===== src/rtl/clock_set_ctrl.sv =====
// -----------------------------------------------------------------------------
// clock_set_ctrl
//
// Front-panel sequencer for the digital clock. Debounced single-cycle key
// pulses drive a small edit FSM over BCD time and alarm digits.
//
//   IDLE      : mode -> time edit (preload from running time),
//               alarm -> alarm edit, alm_en -> toggle alarm enable.
//   TIME_EDIT : mode cycles hour/min/sec, inc bumps the field, ok -> COMMIT.
//   ALM_EDIT  : mode toggles hour/min, inc bumps the field, ok stores alarm.
//   COMMIT    : one-cycle set_time_finish strobe, then IDLE.
//
// An edit with no key activity for TIMEOUT_CYC cycles is abandoned without
// committing anything. An abandoned alarm edit reloads its buffer from the
// stored alarm so the next edit starts from the stored values.
//
// Ports
//   clk, rst_n                  clock, asynchronous active-low reset
//   key_mode/alarm/inc/ok/alm_en single-cycle key pulses
//                               (priority ok > mode > alarm > inc > alm_en)
//   cur_*                       running time digits, used for preload
//   set_*                       time edit buffer, valid on set_time_finish
//   set_time_finish             one-cycle commit strobe
//   clock_*                     stored alarm digits
//   clock_en                    alarm enable
//   edit_field                  0 none, 1 hour, 2 min, 3 sec
//   edit_alarm                  high while editing the alarm
//   blink                       blink phase for the selected field
// -----------------------------------------------------------------------------
module clock_set_ctrl #(
   parameter int TIMEOUT_CYC = 1000,
   parameter int BLINK_HALF  = 4
) (
   input  logic       clk,
   input  logic       rst_n,
   input  logic       key_mode,
   input  logic       key_alarm,
   input  logic       key_inc,
   input  logic       key_ok,
   input  logic       key_alm_en,
   input  logic [3:0] cur_sec_ge,
   input  logic [3:0] cur_sec_shi,
   input  logic [3:0] cur_min_ge,
   input  logic [3:0] cur_min_shi,
   input  logic [3:0] cur_hour_ge,
   input  logic [3:0] cur_hour_shi,
   output logic [3:0] set_sec_ge,
   output logic [3:0] set_sec_shi,
   output logic [3:0] set_min_ge,
   output logic [3:0] set_min_shi,
   output logic [3:0] set_hour_ge,
   output logic [3:0] set_hour_shi,
   output logic       set_time_finish,
   output logic [3:0] clock_min_ge,
   output logic [3:0] clock_min_shi,
   output logic [3:0] clock_hour_ge,
   output logic [3:0] clock_hour_shi,
   output logic       clock_en,
   output logic [1:0] edit_field,
   output logic       edit_alarm,
   output logic       blink
);

   localparam int TO_W = (TIMEOUT_CYC > 1) ? $clog2(TIMEOUT_CYC) : 1;
   localparam int BL_W = (BLINK_HALF  > 1) ? $clog2(BLINK_HALF)  : 1;
   localparam logic [TO_W-1:0] TO_LAST = TO_W'(TIMEOUT_CYC - 1);
   localparam logic [BL_W-1:0] BL_LAST = BL_W'(BLINK_HALF - 1);

   typedef enum logic [1:0] {
      S_IDLE      = 2'd0,
      S_TIME_EDIT = 2'd1,
      S_ALM_EDIT  = 2'd2,
      S_COMMIT    = 2'd3
   } state_t;

   typedef enum logic [1:0] {
      F_NONE = 2'd0,
      F_HOUR = 2'd1,
      F_MIN  = 2'd2,
      F_SEC  = 2'd3
   } field_t;

   // Winning key of the cycle after priority resolution.
   typedef enum logic [2:0] {
      K_NONE,
      K_OK,
      K_MODE,
      K_ALARM,
      K_INC,
      K_ALM_EN
   } key_t;

   // ---------------------------------------------------------------------------
   // BCD increment helpers. Any digit pair outside the legal range (including
   // non-BCD digits) wraps straight to 00.
   // ---------------------------------------------------------------------------
   function automatic logic [7:0] inc_hour(input logic [3:0] shi, input logic [3:0] ge);
      logic [7:0] r;
      if (shi > 4'd2 || ge > 4'd9 || (shi == 4'd2 && ge >= 4'd3))
         r = 8'h00;
      else if (ge == 4'd9)
         r = {shi + 4'd1, 4'd0};
      else
         r = {shi, ge + 4'd1};
      return r;
   endfunction

   function automatic logic [7:0] inc_60(input logic [3:0] shi, input logic [3:0] ge);
      logic [7:0] r;
      if (shi > 4'd5 || ge > 4'd9 || (shi == 4'd5 && ge == 4'd9))
         r = 8'h00;
      else if (ge == 4'd9)
         r = {shi + 4'd1, 4'd0};
      else
         r = {shi, ge + 4'd1};
      return r;
   endfunction

   state_t          state, next_state;
   field_t          field_q, next_field;
   key_t            key;
   logic            any_key;
   logic [TO_W-1:0] to_cnt;
   logic [BL_W-1:0] bl_cnt;

   // Alarm edit buffer; mirrors clock_* whenever no alarm edit is in progress.
   logic [3:0] alm_min_ge, alm_min_shi, alm_hour_ge, alm_hour_shi;

   // Datapath actions decided by the FSM for this cycle.
   logic load_cur, inc_time, inc_alm, store_alm, restore_alm, toggle_en;
   logic force_blink, to_clr;

   // ---------------------------------------------------------------------------
   // Key priority: only the winning key acts, everything below it is dropped.
   // ---------------------------------------------------------------------------
   assign any_key = key_ok | key_mode | key_alarm | key_inc | key_alm_en;

   always_comb begin
      // NOTE: every always_comb output gets a default first so no path leaves
      // it unassigned, which would infer a latch.
      key = K_NONE;
      if (key_ok)
         key = K_OK;
      else if (key_mode)
         key = K_MODE;
      else if (key_alarm)
         key = K_ALARM;
      else if (key_inc)
         key = K_INC;
      else if (key_alm_en)
         key = K_ALM_EN;
   end

   // ---------------------------------------------------------------------------
   // State register
   // ---------------------------------------------------------------------------
   always_ff @(posedge clk or negedge rst_n) begin
      if (!rst_n) begin
         state   <= S_IDLE;
         field_q <= F_NONE;
      end else begin
         // NOTE: sequential state uses non-blocking assignments so every flop
         // samples the pre-edge values regardless of statement order.
         state   <= next_state;
         field_q <= next_field;
      end
   end

   // ---------------------------------------------------------------------------
   // Next state and datapath actions
   // ---------------------------------------------------------------------------
   always_comb begin
      next_state  = state;
      next_field  = field_q;
      load_cur    = 1'b0;
      inc_time    = 1'b0;
      inc_alm     = 1'b0;
      store_alm   = 1'b0;
      restore_alm = 1'b0;
      toggle_en   = 1'b0;
      force_blink = 1'b0;
      to_clr      = 1'b1;

      unique case (state)
         S_IDLE: begin
            unique case (key)
               K_MODE: begin
                  load_cur    = 1'b1;
                  next_field  = F_HOUR;
                  force_blink = 1'b1;
                  next_state  = S_TIME_EDIT;
               end
               K_ALARM: begin
                  next_field  = F_HOUR;
                  force_blink = 1'b1;
                  next_state  = S_ALM_EDIT;
               end
               K_ALM_EN: toggle_en = 1'b1;
               default: ;
            endcase
         end

         S_TIME_EDIT: begin
            unique case (key)
               K_OK: begin
                  next_field = F_NONE;
                  next_state = S_COMMIT;
               end
               K_MODE: begin
                  unique case (field_q)
                     F_HOUR:  next_field = F_MIN;
                     F_MIN:   next_field = F_SEC;
                     default: next_field = F_HOUR;
                  endcase
               end
               K_INC: begin
                  inc_time    = 1'b1;
                  force_blink = 1'b1;
               end
               K_NONE: begin
                  // Idle cycle: count towards abandoning the edit.
                  if (to_cnt == TO_LAST) begin
                     next_field = F_NONE;
                     next_state = S_IDLE;
                  end else begin
                     to_clr = 1'b0;
                  end
               end
               default: ;
            endcase
         end

         S_ALM_EDIT: begin
            unique case (key)
               K_OK: begin
                  store_alm  = 1'b1;
                  next_field = F_NONE;
                  next_state = S_IDLE;
               end
               K_MODE: next_field = (field_q == F_HOUR) ? F_MIN : F_HOUR;
               K_INC: begin
                  inc_alm     = 1'b1;
                  force_blink = 1'b1;
               end
               K_NONE: begin
                  if (to_cnt == TO_LAST) begin
                     restore_alm = 1'b1;
                     next_field  = F_NONE;
                     next_state  = S_IDLE;
                  end else begin
                     to_clr = 1'b0;
                  end
               end
               default: ;
            endcase
         end

         S_COMMIT: begin
            next_field = F_NONE;
            next_state = S_IDLE;
         end

         default: begin
            next_field = F_NONE;
            next_state = S_IDLE;
         end
      endcase
   end

   // Outputs derived straight from registered state, so none depend
   // combinationally on the key inputs.
   assign set_time_finish = (state == S_COMMIT);
   assign edit_alarm      = (state == S_ALM_EDIT);
   assign edit_field      = field_q;

   // ---------------------------------------------------------------------------
   // Inactivity timeout counter; held at zero unless idling inside an edit.
   // ---------------------------------------------------------------------------
   always_ff @(posedge clk or negedge rst_n) begin
      if (!rst_n)
         to_cnt <= '0;
      else if (to_clr || any_key)
         to_cnt <= '0;
      else
         to_cnt <= to_cnt + 1'b1;
   end

   // ---------------------------------------------------------------------------
   // Blink: restarts "on" at edit entry and on every increment so the new
   // value is immediately visible, then free-runs while a field is selected.
   // ---------------------------------------------------------------------------
   always_ff @(posedge clk or negedge rst_n) begin
      if (!rst_n) begin
         blink  <= 1'b0;
         bl_cnt <= '0;
      end else if (force_blink) begin
         blink  <= 1'b1;
         bl_cnt <= '0;
      end else if (next_field == F_NONE) begin
         blink  <= 1'b0;
         bl_cnt <= '0;
      end else if (bl_cnt == BL_LAST) begin
         blink  <= ~blink;
         bl_cnt <= '0;
      end else begin
         bl_cnt <= bl_cnt + 1'b1;
      end
   end

   // ---------------------------------------------------------------------------
   // Time edit buffer. Holds its last value in IDLE; the time block only
   // samples it on set_time_finish.
   // ---------------------------------------------------------------------------
   always_ff @(posedge clk or negedge rst_n) begin
      if (!rst_n) begin
         set_sec_ge   <= 4'd0;
         set_sec_shi  <= 4'd0;
         set_min_ge   <= 4'd0;
         set_min_shi  <= 4'd0;
         set_hour_ge  <= 4'd0;
         set_hour_shi <= 4'd0;
      end else if (load_cur) begin
         set_sec_ge   <= cur_sec_ge;
         set_sec_shi  <= cur_sec_shi;
         set_min_ge   <= cur_min_ge;
         set_min_shi  <= cur_min_shi;
         set_hour_ge  <= cur_hour_ge;
         set_hour_shi <= cur_hour_shi;
      end else if (inc_time) begin
         unique case (field_q)
            F_HOUR:  {set_hour_shi, set_hour_ge} <= inc_hour(set_hour_shi, set_hour_ge);
            F_MIN:   {set_min_shi, set_min_ge}   <= inc_60(set_min_shi, set_min_ge);
            F_SEC:   {set_sec_shi, set_sec_ge}   <= inc_60(set_sec_shi, set_sec_ge);
            default: ;
         endcase
      end
   end

   // ---------------------------------------------------------------------------
   // Alarm edit buffer
   // ---------------------------------------------------------------------------
   always_ff @(posedge clk or negedge rst_n) begin
      if (!rst_n) begin
         alm_min_ge   <= 4'd0;
         alm_min_shi  <= 4'd0;
         alm_hour_ge  <= 4'd0;
         alm_hour_shi <= 4'd0;
      end else if (restore_alm) begin
         alm_min_ge   <= clock_min_ge;
         alm_min_shi  <= clock_min_shi;
         alm_hour_ge  <= clock_hour_ge;
         alm_hour_shi <= clock_hour_shi;
      end else if (inc_alm) begin
         unique case (field_q)
            F_HOUR:  {alm_hour_shi, alm_hour_ge} <= inc_hour(alm_hour_shi, alm_hour_ge);
            F_MIN:   {alm_min_shi, alm_min_ge}   <= inc_60(alm_min_shi, alm_min_ge);
            default: ;
         endcase
      end
   end

   // ---------------------------------------------------------------------------
   // Stored alarm and enable
   // ---------------------------------------------------------------------------
   always_ff @(posedge clk or negedge rst_n) begin
      if (!rst_n) begin
         clock_min_ge   <= 4'd0;
         clock_min_shi  <= 4'd0;
         clock_hour_ge  <= 4'd0;
         clock_hour_shi <= 4'd0;
         clock_en       <= 1'b0;
      end else begin
         if (store_alm) begin
            clock_min_ge   <= alm_min_ge;
            clock_min_shi  <= alm_min_shi;
            clock_hour_ge  <= alm_hour_ge;
            clock_hour_shi <= alm_hour_shi;
         end
         if (toggle_en)
            clock_en <= ~clock_en;
      end
   end

endmodule


===== config.mk =====
export PLATFORM = asap7
export DESIGN_NAME = clock_set_ctrl
export DESIGN_NICKNAME = d
export VERILOG_FILES = /design/src/rtl/clock_set_ctrl.sv
export SDC_FILE = /design/constraint.sdc
export NUM_CORES = 1
export LEC_CHECK = 0
export BUFFER_PORTS_ARGS = -buffer_cell BUFx2_ASAP7_75t_R
export CAP_MARGIN = 20
export CORE_MARGIN = 1.5
export CORE_UTILIZATION = 35
export CORNER = BC
export DETAILED_ROUTE_END_ITERATION = 6
export SKIP_LAST_GASP = 1
export SYNTH_ARGS = -nofsm -noshare
export SYNTH_HDL_FRONTEND = slang
export SYNTH_SLANG_ARGS = --single-unit

===== constraint.sdc =====
# times in ps, capacitances in fF
create_clock -name clk -period 210 [get_ports clk]
set_input_delay 10.5 -clock clk [delete_from_list [all_inputs] [get_ports clk]]
set_output_delay 10.5 -clock clk [all_outputs]
set_load 1 [all_outputs]

# Yosys cells after proc, flatten, opt, wreduce, memory -nomap -nowiden
# Cells that the tools add are included.
dict set report op_classes {
  n_reduce_logical 45
  magnitude_cmp 12
  bitwise 6
  n_eq_ne 26
  n_mux 80
  addsub 12
}
# op count
set ops {}
lappend ops {{4-bit 2-to-1 mux} 30}
lappend ops {{8-bit 2-to-1 mux} 10}
lappend ops {{4-bit by 1-bit adder with 4-bit output, second input constant} 10}
lappend ops {{4-bit == test, second input constant} 5}
lappend ops {{4-bit > comparator, second input constant} 5}
lappend ops {{1-bit 2-to-1 mux} 18}
lappend ops {{3-bit AND reduction} 6}
lappend ops {{3-bit nonzero test} 6}
lappend ops {{2-bit one-hot mux with 2 select lines} 4}
lappend ops {{2-bit one-hot mux with 4 select lines} 2}
lappend ops {{3-bit 2-to-1 mux} 5}
lappend ops {{2-bit 2-to-1 mux} 7}
lappend ops {{2-bit nonzero test} 7}
lappend ops {{4-bit by 3-bit == test with 1-bit output, second input constant} 3}
lappend ops {{4-bit by 3-bit > comparator with 1-bit output, second input constant} 3}
lappend ops {{2-bit one-hot mux with 3 select lines} 2}
lappend ops {{1-bit logical OR} 11}
lappend ops {{10-bit by 1-bit adder with 10-bit output, second input constant} 1}
lappend ops {{10-bit == test, second input constant} 1}
lappend ops {{2-bit == test, second input constant} 5}
lappend ops {{10-bit 2-to-1 mux} 1}
lappend ops {{2-bit AND reduction} 5}
lappend ops {{4-bit by 2-bit == test with 1-bit output, second input constant} 2}
lappend ops {{4-bit by 2-bit >= comparator with 1-bit output, second input constant} 2}
lappend ops {{16 further kinds} 30}
dict set report totals {
  wordCells 201
  output_inout_bits 46
  in_bits 31
  reg_bits 74
}

# Logic depth before layout (Yosys ltp)
# Gate-level depths: netlist (run 1).
dict set report logic_depth {
  ltp_word 12
  mapped_depth 9
  mapped_depth_nobuf 6
}

# Worst setup path after synthesis (run 1)
# OpenSTA, ideal clock, no wires.
dict set report synth_timing {
  path_kind {register to register}
  start {register to_cnt[0]}
  end {register alm_hour_ge[2]}
  n_path_buf 1
  period_less_slack_ps 240.4
  slack_ps -30.4
  required_ps 204.7
  t_arrival_ps 235.2
  setup_time_ps 5.3
  path_stages_with_launch 8
  cell_sequence {DFFASRHQNx1 OR3x1 OR4x1 OR3x1 OA211x2 BUFx3 AO32x1 AO22x2}
}
dict set report synth_via {
  elab_chain_len 6
  elab_cells_between_ends 8
  cone_classes {eq/ne: 1; mux: 4; reduce/logical: 3}
}
# item line_no
set synth_rtl {}
lappend synth_rtl {{start, declared} 123} ;# logic [TO_W-1:0] to_cnt;
lappend synth_rtl {{start signal, assigned} 285} ;# to_cnt <= to_cnt + 1'b1;
lappend synth_rtl {{10-bit == test (*)} 246} ;# if (to_cnt == TO_LAST) begin
lappend synth_rtl {{1-bit 2-to-1 mux (*)} 246}
lappend synth_rtl {{1-bit 2-to-1 mux (*)} 234} ;# unique case (key)
lappend synth_rtl {{1-bit 2-to-1 mux (*)} 184} ;# unique case (state)
lappend synth_rtl {{2-bit nonzero test (no line)} --}
lappend synth_rtl {{2-bit AND reduction (no line)} --}
lappend synth_rtl {{end signal, assigned} 351} ;# alm_hour_ge <= clock_hour_ge;
lappend synth_rtl {{end signal, assigned} 355} ;# F_HOUR: {alm_hour_shi, alm_hour_ge} <= inc_hour(alm_hour_shi, alm_hour_ge);
lappend synth_rtl {{end, declared} 127} ;# logic [3:0] alm_min_ge, alm_min_shi, alm_hour_ge, alm_hour_shi;
# Every way passes the cells marked *; elsewhere a longest branch is shown, timed or not.
# A chain may end at the register's enable or synchronous reset.

# Final worst setup path (run 1)
dict set report layout_timing {
  start {register to_cnt[1]}
  end {register alm_min_ge[2]}
}
dict set report layout_via {
  elab_chain_len 6
  elab_cells_between_ends 8
  cone_classes {eq/ne: 1; mux: 4; reduce/logical: 3}
}
# item line_no
set layout_rtl {}
lappend layout_rtl {{10-bit == test (*)} 246}
lappend layout_rtl {{1-bit 2-to-1 mux (*)} 246}
lappend layout_rtl {{1-bit 2-to-1 mux (*)} 234}
lappend layout_rtl {{1-bit 2-to-1 mux (*)} 184}
lappend layout_rtl {{2-bit nonzero test (no line)} --}
lappend layout_rtl {{2-bit AND reduction (no line)} --}
lappend layout_rtl {{end signal, assigned} 349} ;# alm_min_ge <= clock_min_ge;
lappend layout_rtl {{end signal, assigned} 356} ;# F_MIN: {alm_min_shi, alm_min_ge} <= inc_60(alm_min_shi, alm_min_ge);
lappend layout_rtl {{end, declared} 127}
# Marks and branches as above.

==> results.py, run 1 <==
metrics = {
    "clocking": {
        "clockRootBuffer": "BUFx4",
        "cts_tree": "done",
        "clkSinkCount": 74,
        "clk_pin_slew_ps": 20,
        "numCtsBuffers": 9,
        "clkLatencyLatePin_ps": 49,
        "cts.htree.levels": 3,
        "cts.path.max_buffers": 2,
    },
    "logic_synthesis": {
        "syn_avg_cell_area_sq_um": 0.137,
        "yosys.area.top_type": "DFFASRHQNx1",
        "ys.flop_type": "DFFASRHQNx1",
        "synth_seq_cells": 74,
        "yosys_warnings": 1,
        "synth_cells": 469,
        "synth_cell_types": 35,
        "syn_area_sq_um": 64.4,
        "synth_top_area_share_pct": 43.6,
        "async_flop_share_pct": 100,
        "ys_seq_area_share_pct": 43.6,
        "synth_area_leaders": "DFFASRHQNx1 44%, OA21x2 5.2%, NAND2x1 5.0%, INVx1 5.0%, AO32x1 4.9%",
    },
    "run_status": {
        "outcome": "finished, violations left",
        "violations": "negative setup slack",
    },
    "finish": {
        "multiInputGateArea_sq_um": 31.7,
        "final_common_cell": "BUFx2",
        "fillers": 918,
        "antenna_cells": 0,
        "layout.cells.non_filler": 843,
        "area_growth_pct": 36.1,
        "area.sequential_sq_um": 28.1,
        "final_cell_mix": "144 x BUFx2, 74 x DFFASRHQNx1, 74 x TIEHIx1, 71 x INVx1, 56 x BUFx3",
        "nets": 771,
        "drive_above_1_share_pct": 45.2,
    },
    "worst_setup_path": {
        "critical_path_class": "reg2reg",
        "cp_num_buf_inv": 1,
        "critPathMaxStageDelay_ps": 45,
        "end_kind": "flop",
        "cp_max_fo": 5,
        "cp.required_ps": 257,
        "cp_top_family": "simple AND/OR/NAND/NOR gates",
        "crit_arrival_ps": 261,
        "worstPathCellList": "OR3x1, OR4x1, OR3x2, BUFx6f, OA211x2, AO32x1, AO22x1",
        "setup.worst_path.start_class": "flop",
        "slowest_stage": "DFFASRHQNx1",
    },
    "place": {
        "place_inst": 749,
        "dp_hpwl_um": 1120,
        "io_buffers": 76,
        "gp_congestion": 0.568,
    },
    "grt": {
        "grt_pass1_wl_um": 2490,
        "grt_usage_pct": 6.69,
        "grt_max_degree": 32,
        "grt_pass1_vias": 5193,
        "grt_overflow": 0,
    },
    "floorplan": {
        "coreArea_sq_um": 179,
        "die_area_sq_um": 274,
        "pin_count": 77,
        "row_count": 49,
        "die_h_um": 16.6,
        "start_util_pct": 36.0,
        "die_w_um": 16.6,
    },
    "sta": {
        "relSlewSlack_pct": 73.4,
        "worstMarginPinSlew_ps": 85.2,
        "hold_viol": 0,
        "setup_ws_ps": -3.51,
        "min_period_ps": 214,
        "fmaxAchievable_mhz": 4680,
        "clock_skew_ps": 3.97,
        "slew_violations": 0,
        "finalCritPeriodShare_pct": 102,
        "rsz0062_at_grt": "true",
        "setup_viol": 5,
    },
    "pwr": {
        "swShare_pct": 38.0,
        "p_leak_nw": 48.7,
        "powerDensity_nw_per_um2": 29100,
        "ir_drop_uv": 7060,
        "seqPwrFrac_pct": 33.2,
        "power_frac_comb_pct": 52.3,
        "p_int_mw": 1.58,
        "power.switching_uw": 968,
        "clockPowerShare_pct": 14.5,
        "power_mw": 2.55,
    },
    "routing": {
        "wl_m3_um": 748,
        "drtIter0Drc": 112,
        "wl_per_cell_um": 1.80,
        "topRoutingLayerUsed": "M5",
        "vias_per_cell": 6.43,
        "firstDrtPassIters": 4,
        "wl_m2_um": 617,
        "drc": 0,
        "detail-route-antenna-nets": 0,
        "vias": 5421,
        "wl_m4_um": 116,
        "wl_um": 1520,
    },
    "min_path": {
        "holdCritPathClass": "in2reg",
    },
    "run": {
        "maxCapViolations": 0,
    },
}
==> power by group through the flow <==
stage	logic [mW]	registers [mW]	clock network, mW
2_1_floorplan	0.864	0.861	0
3_3_place_gp	1.26	0.866	0
3_5_place_dp	1.27	0.868	0
4_1_cts	1.33	0.848	0.378
5_1_grt	1.40	0.859	0.393
6_report	1.33	0.848	0.370
==> routing by layer <==
layer,track usage [%],vias up
M6,0,0
M7,0,-
M5,1.46,0
M2,15.7,2980
M3,13.3,284
M1,-,2122
M4,2.13,35
==> synthesized netlist by cell type, types with 6 or more instances <==
| cell type | n |
|---|---|
| OR2x2 | 19 |
| AO22x1 | 9 |
| NAND2x1 | 37 |
| OA211x2 | 14 |
| AND3x1 | 22 |
| NOR2x1 | 12 |
| AO32x1 | 27 |
| AO21x1 | 25 |
| OAI21x1 | 8 |
| OR4x1 | 11 |
| AND4x1 | 9 |
| XNOR2x2 | 6 |
| DFFASRHQNx1 | 74 |
| INVx1 | 73 |
| AO221x1 | 7 |
| BUFx2 | 15 |
| OR3x1 | 14 |
| AND2x2 | 16 |
| OA21x2 | 33 |
==> final timing paths <==
kind | slack [ps] | end | startpoint | cells after the start
worst max-delay path | -4 | alm_min_ge[2]$_DFFE_PN0P_ | to_cnt[1]$_DFF_PN0_ | 7
worst min-delay path | 2 | set_sec_shi[0]$_DFFE_PN0P_ | cur_sec_shi[0] | 4
worst max register to register | -4 | alm_min_ge[2]$_DFFE_PN0P_ | to_cnt[1]$_DFF_PN0_ | 7
worst min register to register | 39 | alm_hour_shi[3]$_DFFE_PN0P_ | clock_hour_shi[3]$_DFFE_PN0P_ | 1
max in group asynchronous | 161 | alm_hour_ge[0]$_DFFE_PN0P_ | rst_n | 5
min in group asynchronous | 10 | set_min_ge[3]$_DFFE_PN0P_ | rst_n | 5
==> flip-flops by register name, indices dropped and copies added, names as in the netlist <==
name	count
state	2
blink	1
set_min_ge	4
to_cnt	10
alm_min_shi	4
clock_min_ge	4
alm_min_ge	4
clock_hour_ge	4
bl_cnt	2
set_hour_ge	4
clock_en	1
edit_field	2
alm_hour_shi	4
alm_hour_ge	4
set_sec_ge	4
set_sec_shi	4
clock_min_shi	4
set_hour_shi	4
set_min_shi	4
clock_hour_shi	4
==> per-stage QoR <==
stage	hold slack, ps	setup TNS (ps)	area (sq um)	setup slack, ps	utilization (%)
after detailed placement	24.8	-68.4	79.4	-9.67	44.4
after global placement	24.6	-48.4	79.4	-8.11	44.4
after floorplan	-6.40	-210	67.9	-25.8	-
after global routing	0.620	-65.8	87.6	-8.11	49.0
after CTS	0.0810	-10.3	86.8	-3.25	48.6
final	1.84	-8.65	87.6	-3.51	49.0
==> cell families after synthesis <==
kind of cell	after synthesis	share of synthesized area [%]
compound gates	137	24.2
xor+xnor	11	2.74
buf+inv	94	7.75
flops	74	43.6
other cells	1	0.0680
simple gates	152	21.7
==> area by class of cell <==
class / count / area share, %
inverter: 73 / 3.70
clock inverter: 6 / 0.882
tap: 98 / 3.26
tie: 74 / 3.70
clock buffer: 10 / 1.32
sequential: 74 / 32.0
multi-input combinational: 300 / 36.2
timing repair buffer: 208 / 18.9
==> worst register-to-register path: stages, from the launching register on <==
cell,delay (ps)
DFFASRHQNx1,45
OR3x1,26
OR4x1,30
OR3x2,29
BUFx6f,16
OA211x2,27
AO32x1,21
AO22x1,18
==> timing repair <==
item                                    in CTS  in global routing
setup buffers                                6                  5
pin swaps                                   11                 22
endpoints found under the hold margin       49                  1
resized for setup                            0                  9
hold buffers                                67                  1
endpoints found under the setup margin      24                 26
No activity file was read; power rests on OpenSTA's default activity.
==> run 2, diff against run 1 <==
- PLACE_DENSITY: default -> 0.64
==> results.py, run 2 (same netlist as run 1, synthesis figures left out) <==
metrics = {
    "run_status": {
        "outcome": "finished, violations left",
        "violations": "negative setup slack",
    },
    "clocking": {
        "clkSinkCount": 74,
        "clk_pin_slew_ps": 18,
        "cts.path.max_buffers": 2,
        "cts_tree": "done",
        "clockRootBuffer": "BUFx4",
        "numCtsBuffers": 9,
        "clkLatencyLatePin_ps": 48,
        "cts.htree.levels": 3,
    },
    "routing": {
        "detail-route-antenna-nets": 0,
        "wl_um": 1580,
        "wl_per_cell_um": 1.87,
        "wl_m3_um": 781,
        "wl_m4_um": 132,
        "vias": 5541,
        "drtIter0Drc": 151,
        "drc": 0,
        "vias_per_cell": 6.56,
        "firstDrtPassIters": 4,
        "wl_m2_um": 625,
    },
    "floorplan": {
        "pin_count": 77,
        "die_w_um": 16.6,
        "start_util_pct": 36.0,
        "coreArea_sq_um": 179,
        "row_count": 49,
        "die_area_sq_um": 274,
        "die_h_um": 16.6,
    },
    "finish": {
        "final_common_cell": "BUFx2",
        "nets": 774,
        "final_cell_mix": "139 x BUFx2, 74 x DFFASRHQNx1, 74 x TIEHIx1, 72 x INVx1, 64 x BUFx3",
        "largest_register": "to_cnt",
        "largest_reg_flops": 10,
        "antenna_cells": 0,
        "drive_above_1_share_pct": 45.0,
        "area_growth_pct": 36.0,
        "fin_util_pct": 49.0,
        "final_area_sq_um": 87.5,
    },
    "grt": {
        "grt_max_degree": 38,
        "grt_pass1_wl_um": 2550,
        "grt_pass1_vias": 5139,
        "grt_usage_pct": 6.98,
        "grt_overflow": 0,
    },
    "sta": {
        "clock_skew_ps": 2.93,
        "setup_ws_ps": -1.29,
        "fmaxAchievable_mhz": 4730,
        "slew_violations": 0,
        "hold_viol": 0,
        "finalCritPeriodShare_pct": 101,
        "worstMarginPinSlew_ps": 77.4,
        "rsz0062_at_grt": "true",
        "min_period_ps": 211,
        "relSlewSlack_pct": 75.8,
        "setup_viol": 4,
    },
    "worst_setup_path": {
        "timing.rr.end": "alm_hour_ge[2]$_DFFE_PN0P_",
        "critical_path_class": "reg2reg",
        "setup.worst_path.start_class": "flop",
        "r2r_setup_slack_ps": -1,
        "r2r_start": "to_cnt[1]$_DFF_PN0_",
        "cp.required_ps": 256,
        "end_kind": "flop",
        "cp_max_fo": 7,
        "crit_arrival_ps": 257,
        "reg2regPathDepth": 6,
    },
    "min_path": {
        "whs_endpoint": "clock_en$_DFFE_PN0P_",
        "min_from": "key_inc",
        "holdCritPathClass": "in2reg",
        "holdPathStages": 4,
    },
    "run": {
        "maxCapViolations": 0,
    },
    "place": {
        "io_buffers": 76,
        "place_area_sq_um": 79.7,
        "gp_congestion": 0.603,
        "dp_hpwl_um": 1140,
    },
    "pwr": {
        "p_leak_nw": 48.7,
        "powerDensity_nw_per_um2": 29700,
        "power_mw": 2.60,
        "ir_drop_uv": 5740,
    },
}
-- run 2: cell type report --
type | instances | area, sq um
Fill cell | 927 | 91.1
Tap cell | 98 | 2.86
Inverter | 73 | 3.21
Tie cell | 74 | 3.24
Clock buffer | 11 | 1.33
Sequential cell | 74 | 28.1
Clock inverter | 4 | 0.306
Multi-Input combinational cell | 300 | 31.7
Timing Repair Buffer | 211 | 16.9
-- run 2: critical path, cell delays in order (launching register included) --
cell,delay [ps]
DFFASRHQNx1,45
OR3x1,25
OR4x1,29
OR3x2,31
OA211x2,36
AO32x1,24
AO22x2,18
-- run 2: how the worst max path moves through the flow --
stage | slack (ps) | end | from | cells past startpoint
floorplan | -26 | alm_hour_ge[2]$_DFFE_PN0P_ | to_cnt[0]$_DFF_PN0_ | 7
global placement | -4 | alm_hour_ge[2]$_DFFE_PN0P_ | to_cnt[1]$_DFF_PN0_ | 6
detailed placement | -6 | set_min_ge[3]$_DFFE_PN0P_ | state[1]$_DFFE_PN0P_ | 6
CTS | -2 | alm_hour_ge[3]$_DFFE_PN0P_ | to_cnt[1]$_DFF_PN0_ | 6
global route | -4 | alm_hour_ge[3]$_DFFE_PN0P_ | to_cnt[0]$_DFF_PN0_ | 6
finish | -1 | alm_hour_ge[2]$_DFFE_PN0P_ | to_cnt[1]$_DFF_PN0_ | 6
-- run 2: per-layer routing --
layer / part of all wire, % / GRT usage, %
M7: 0 / 0
M6: 0 / 0
M5: 2.8 / 1.98
M4: 8.3 / 2.14
M3: 49 / 13.6
M2: 39 / 16.3
-- run 2: power breakdown --
group	switching, mW	leakage, nW	internal [mW]
logic	0.624	39.2	0.756
registers	0.142	8.24	0.712
clock network	0.197	1.28	0.166
total	0.963	48.7	1.63
-- run 2: repair_timing --
item / CTS / global route
endpoints found under the hold margin: 45 / 0
hold buffers: 63 / 0
pin swaps: 5 / 19
setup endpoints to repair: 19 / 26
resized for setup: 1 / 5
setup buffers: 4 / 10
-- run 2: through the flow --
step / TNS [ps] / hold slack [ps] / instances / setup slack [ps]
after global placement: -17.8 / 22.9 / 753 / -4.17
after global routing: -30.3 / 0.227 / 845 / -3.93
after detailed placement: -30.6 / 22.4 / 753 / -5.65
after floorplan: -210 / -6.40 / 542 / -25.8
final: -2.78 / 1.58 / 845 / -1.29
after CTS: -5.07 / 0.183 / 835 / -2.43
==> run 3, diff against run 2 <==
==> constraint.sdc (replaced) <==
# times in ps, capacitances in fF
create_clock -name clk -period 210 [get_ports clk]
set_input_delay 0 -clock clk [delete_from_list [all_inputs] [get_ports clk]]
set_output_delay 0 -clock clk [all_outputs]
set_load 1 [all_outputs]
==> results.py, run 3 (same netlist as run 1, synthesis figures left out) <==
metrics = {
    "run_status": {
        "violations": "negative setup slack",
        "outcome": "finished, violations left",
    },
    "floorplan": {
        "die_area_sq_um": 274,
        "die_w_um": 16.6,
        "start_util_pct": 36.0,
        "pin_count": 77,
        "coreArea_sq_um": 179,
        "row_count": 49,
        "die_h_um": 16.6,
    },
    "routing": {
        "wl_um": 1600,
        "vias_per_cell": 6.64,
        "detail-route-antenna-nets": 0,
        "wl_per_cell_um": 1.85,
        "firstDrtPassIters": 4,
        "drc": 0,
        "drtIter0Drc": 98,
        "vias": 5739,
    },
    "worst_setup_path": {
        "end_kind": "flop",
        "cp.required_ps": 244,
        "cp_max_fo": 5,
        "setup.worst_path.start_class": "flop",
        "critical_path_class": "reg2reg",
        "crit_arrival_ps": 252,
    },
    "sta": {
        "fmaxAchievable_mhz": 4590,
        "relSlewSlack_pct": 77.8,
        "finalCritPeriodShare_pct": 104,
        "rsz0062_at_grt": "true",
        "min_period_ps": 218,
        "hold_viol": 0,
        "tns_ps": -55.4,
        "slew_violations": 0,
        "worstMarginPinSlew_ps": 71.2,
        "setup_ws_ps": -7.66,
        "setup_viol": 12,
        "clock_skew_ps": 3.32,
        "whs_ps": 1.37,
    },
    "finish": {
        "antenna_cells": 0,
        "layout.cells.non_filler": 864,
        "largest_register": "to_cnt",
        "nets": 792,
        "largest_reg_flops": 10,
        "final_common_cell": "BUFx2",
        "drive_above_1_share_pct": 46.2,
        "area_growth_pct": 38.2,
        "final_cell_mix": "166 x BUFx2, 74 x DFFASRHQNx1, 74 x TIEHIx1, 72 x INVx1, 59 x BUFx3",
        "fillers": 876,
    },
    "place": {
        "place_inst": 746,
        "dp_slack_ps": -13.5,
        "io_buffers": 76,
        "dp_hpwl_um": 1140,
        "gp_congestion": 0.603,
    },
    "clocking": {
        "cts_tree": "done",
        "clkSinkCount": 74,
        "cts.htree.levels": 3,
        "clockRootBuffer": "BUFx4",
        "cts.path.max_buffers": 2,
        "numCtsBuffers": 9,
        "clkLatencyLatePin_ps": 49,
        "clk_pin_slew_ps": 17,
    },
    "pwr": {
        "power_mw": 2.57,
        "ir_drop_uv": 6550,
        "powerDensity_nw_per_um2": 28900,
        "p_leak_nw": 50.0,
    },
    "grt": {
        "grt_pass1_wl_um": 2570,
        "grt_max_degree": 37,
        "grt_pass1_vias": 5412,
        "grt_usage_pct": 6.98,
        "grt_overflow": 0,
    },
    "min_path": {
        "holdCritPathClass": "in2reg",
    },
    "run": {
        "maxCapViolations": 0,
    },
}
-- run 3: cell count changes in the layout (fill, tap and decap cells not counted), sizes merged --
cell,previous run,this run
BUF,222,244
INV,77,74
-- run 3: power by group --
group	internal, mW	leakage [nW]	switching (mW)	total (mW)
Sequential	0.712	8.24	0.144	0.857
Combinational	0.724	40.4	0.612	1.34
Clock	0.197	1.40	0.184	0.381
-- run 3: repair_timing --
item,CTS,global route
setup buffers,7,9
setup endpoints to repair,25,31
pin swaps,12,23
gates cloned,0,1
hold buffers,85,4
hold endpoints to repair,101,4
gates resized for setup,3,5
-- run 3: worst max-delay path, stage by stage (launching register included) --
cell and delay (ps):
DFFASRHQNx1 54, BUFx3 21, NAND2x2 9, BUFx6f 14
OA31x2 18, OA211x2 25, AND5x1 33, OA21x2 17
AO21x1 11
-- run 3: metrics by stage --
stage	instance area, sq um	util [%]
finish	89.0	49.8
global route	89.0	49.8
CTS	87.8	49.2
detailed placement	79.1	44.3
global placement	79.1	44.3
floorplan	67.9	-
-- run 3: final cells by class --
| class | instances | area [sq um] | share of cell area [%] |
|---|---|---|---|
| inverters | 73 | 3.21 | 3.61 |
| flip-flops and latches | 74 | 28.1 | 31.5 |
| well taps | 98 | 2.86 | 3.21 |
| tie cells | 74 | 3.24 | 3.64 |
| clock inverters | 1 | 0.0729 | 0.0820 |
| clock buffers | 15 | 1.72 | 1.93 |
| multi-input cells | 300 | 31.7 | 35.7 |
| repair buffers | 229 | 18.1 | 20.3 |
-- run 3: final timing paths --
| check | from | to | slack (ps) | depth (start not counted) |
|---|---|---|---|---|
| max | state[1]$_DFFE_PN0P_ | set_hour_shi[1]$_DFFE_PN0P_ | -8 | 8 |
| min | cur_sec_ge[3] | set_sec_ge[3]$_DFFE_PN0P_ | 1 | 5 |
| max reg2reg | state[1]$_DFFE_PN0P_ | set_hour_shi[1]$_DFFE_PN0P_ | -8 | 8 |
| min reg2reg | clock_hour_shi[3]$_DFFE_PN0P_ | alm_hour_shi[3]$_DFFE_PN0P_ | 38 | 1 |
| max in group asynchronous | rst_n | bl_cnt[0]$_DFF_PN0_ | 145 | 7 |
| min in group asynchronous | rst_n | alm_min_ge[3]$_DFFE_PN0P_ | 8 | 5 |
-- run 3: per-layer routing --
layer	global-route usage (%)	wire, um	vias up	share of wire (%)
M7	0	0	-	0
M6	0	0	0	0
M5	2.06	42	0	2.6
M4	1.79	138	53	8.7
M3	14.1	792	363	50
M2	15.9	622	3160	39
M1	-	-	2163	-
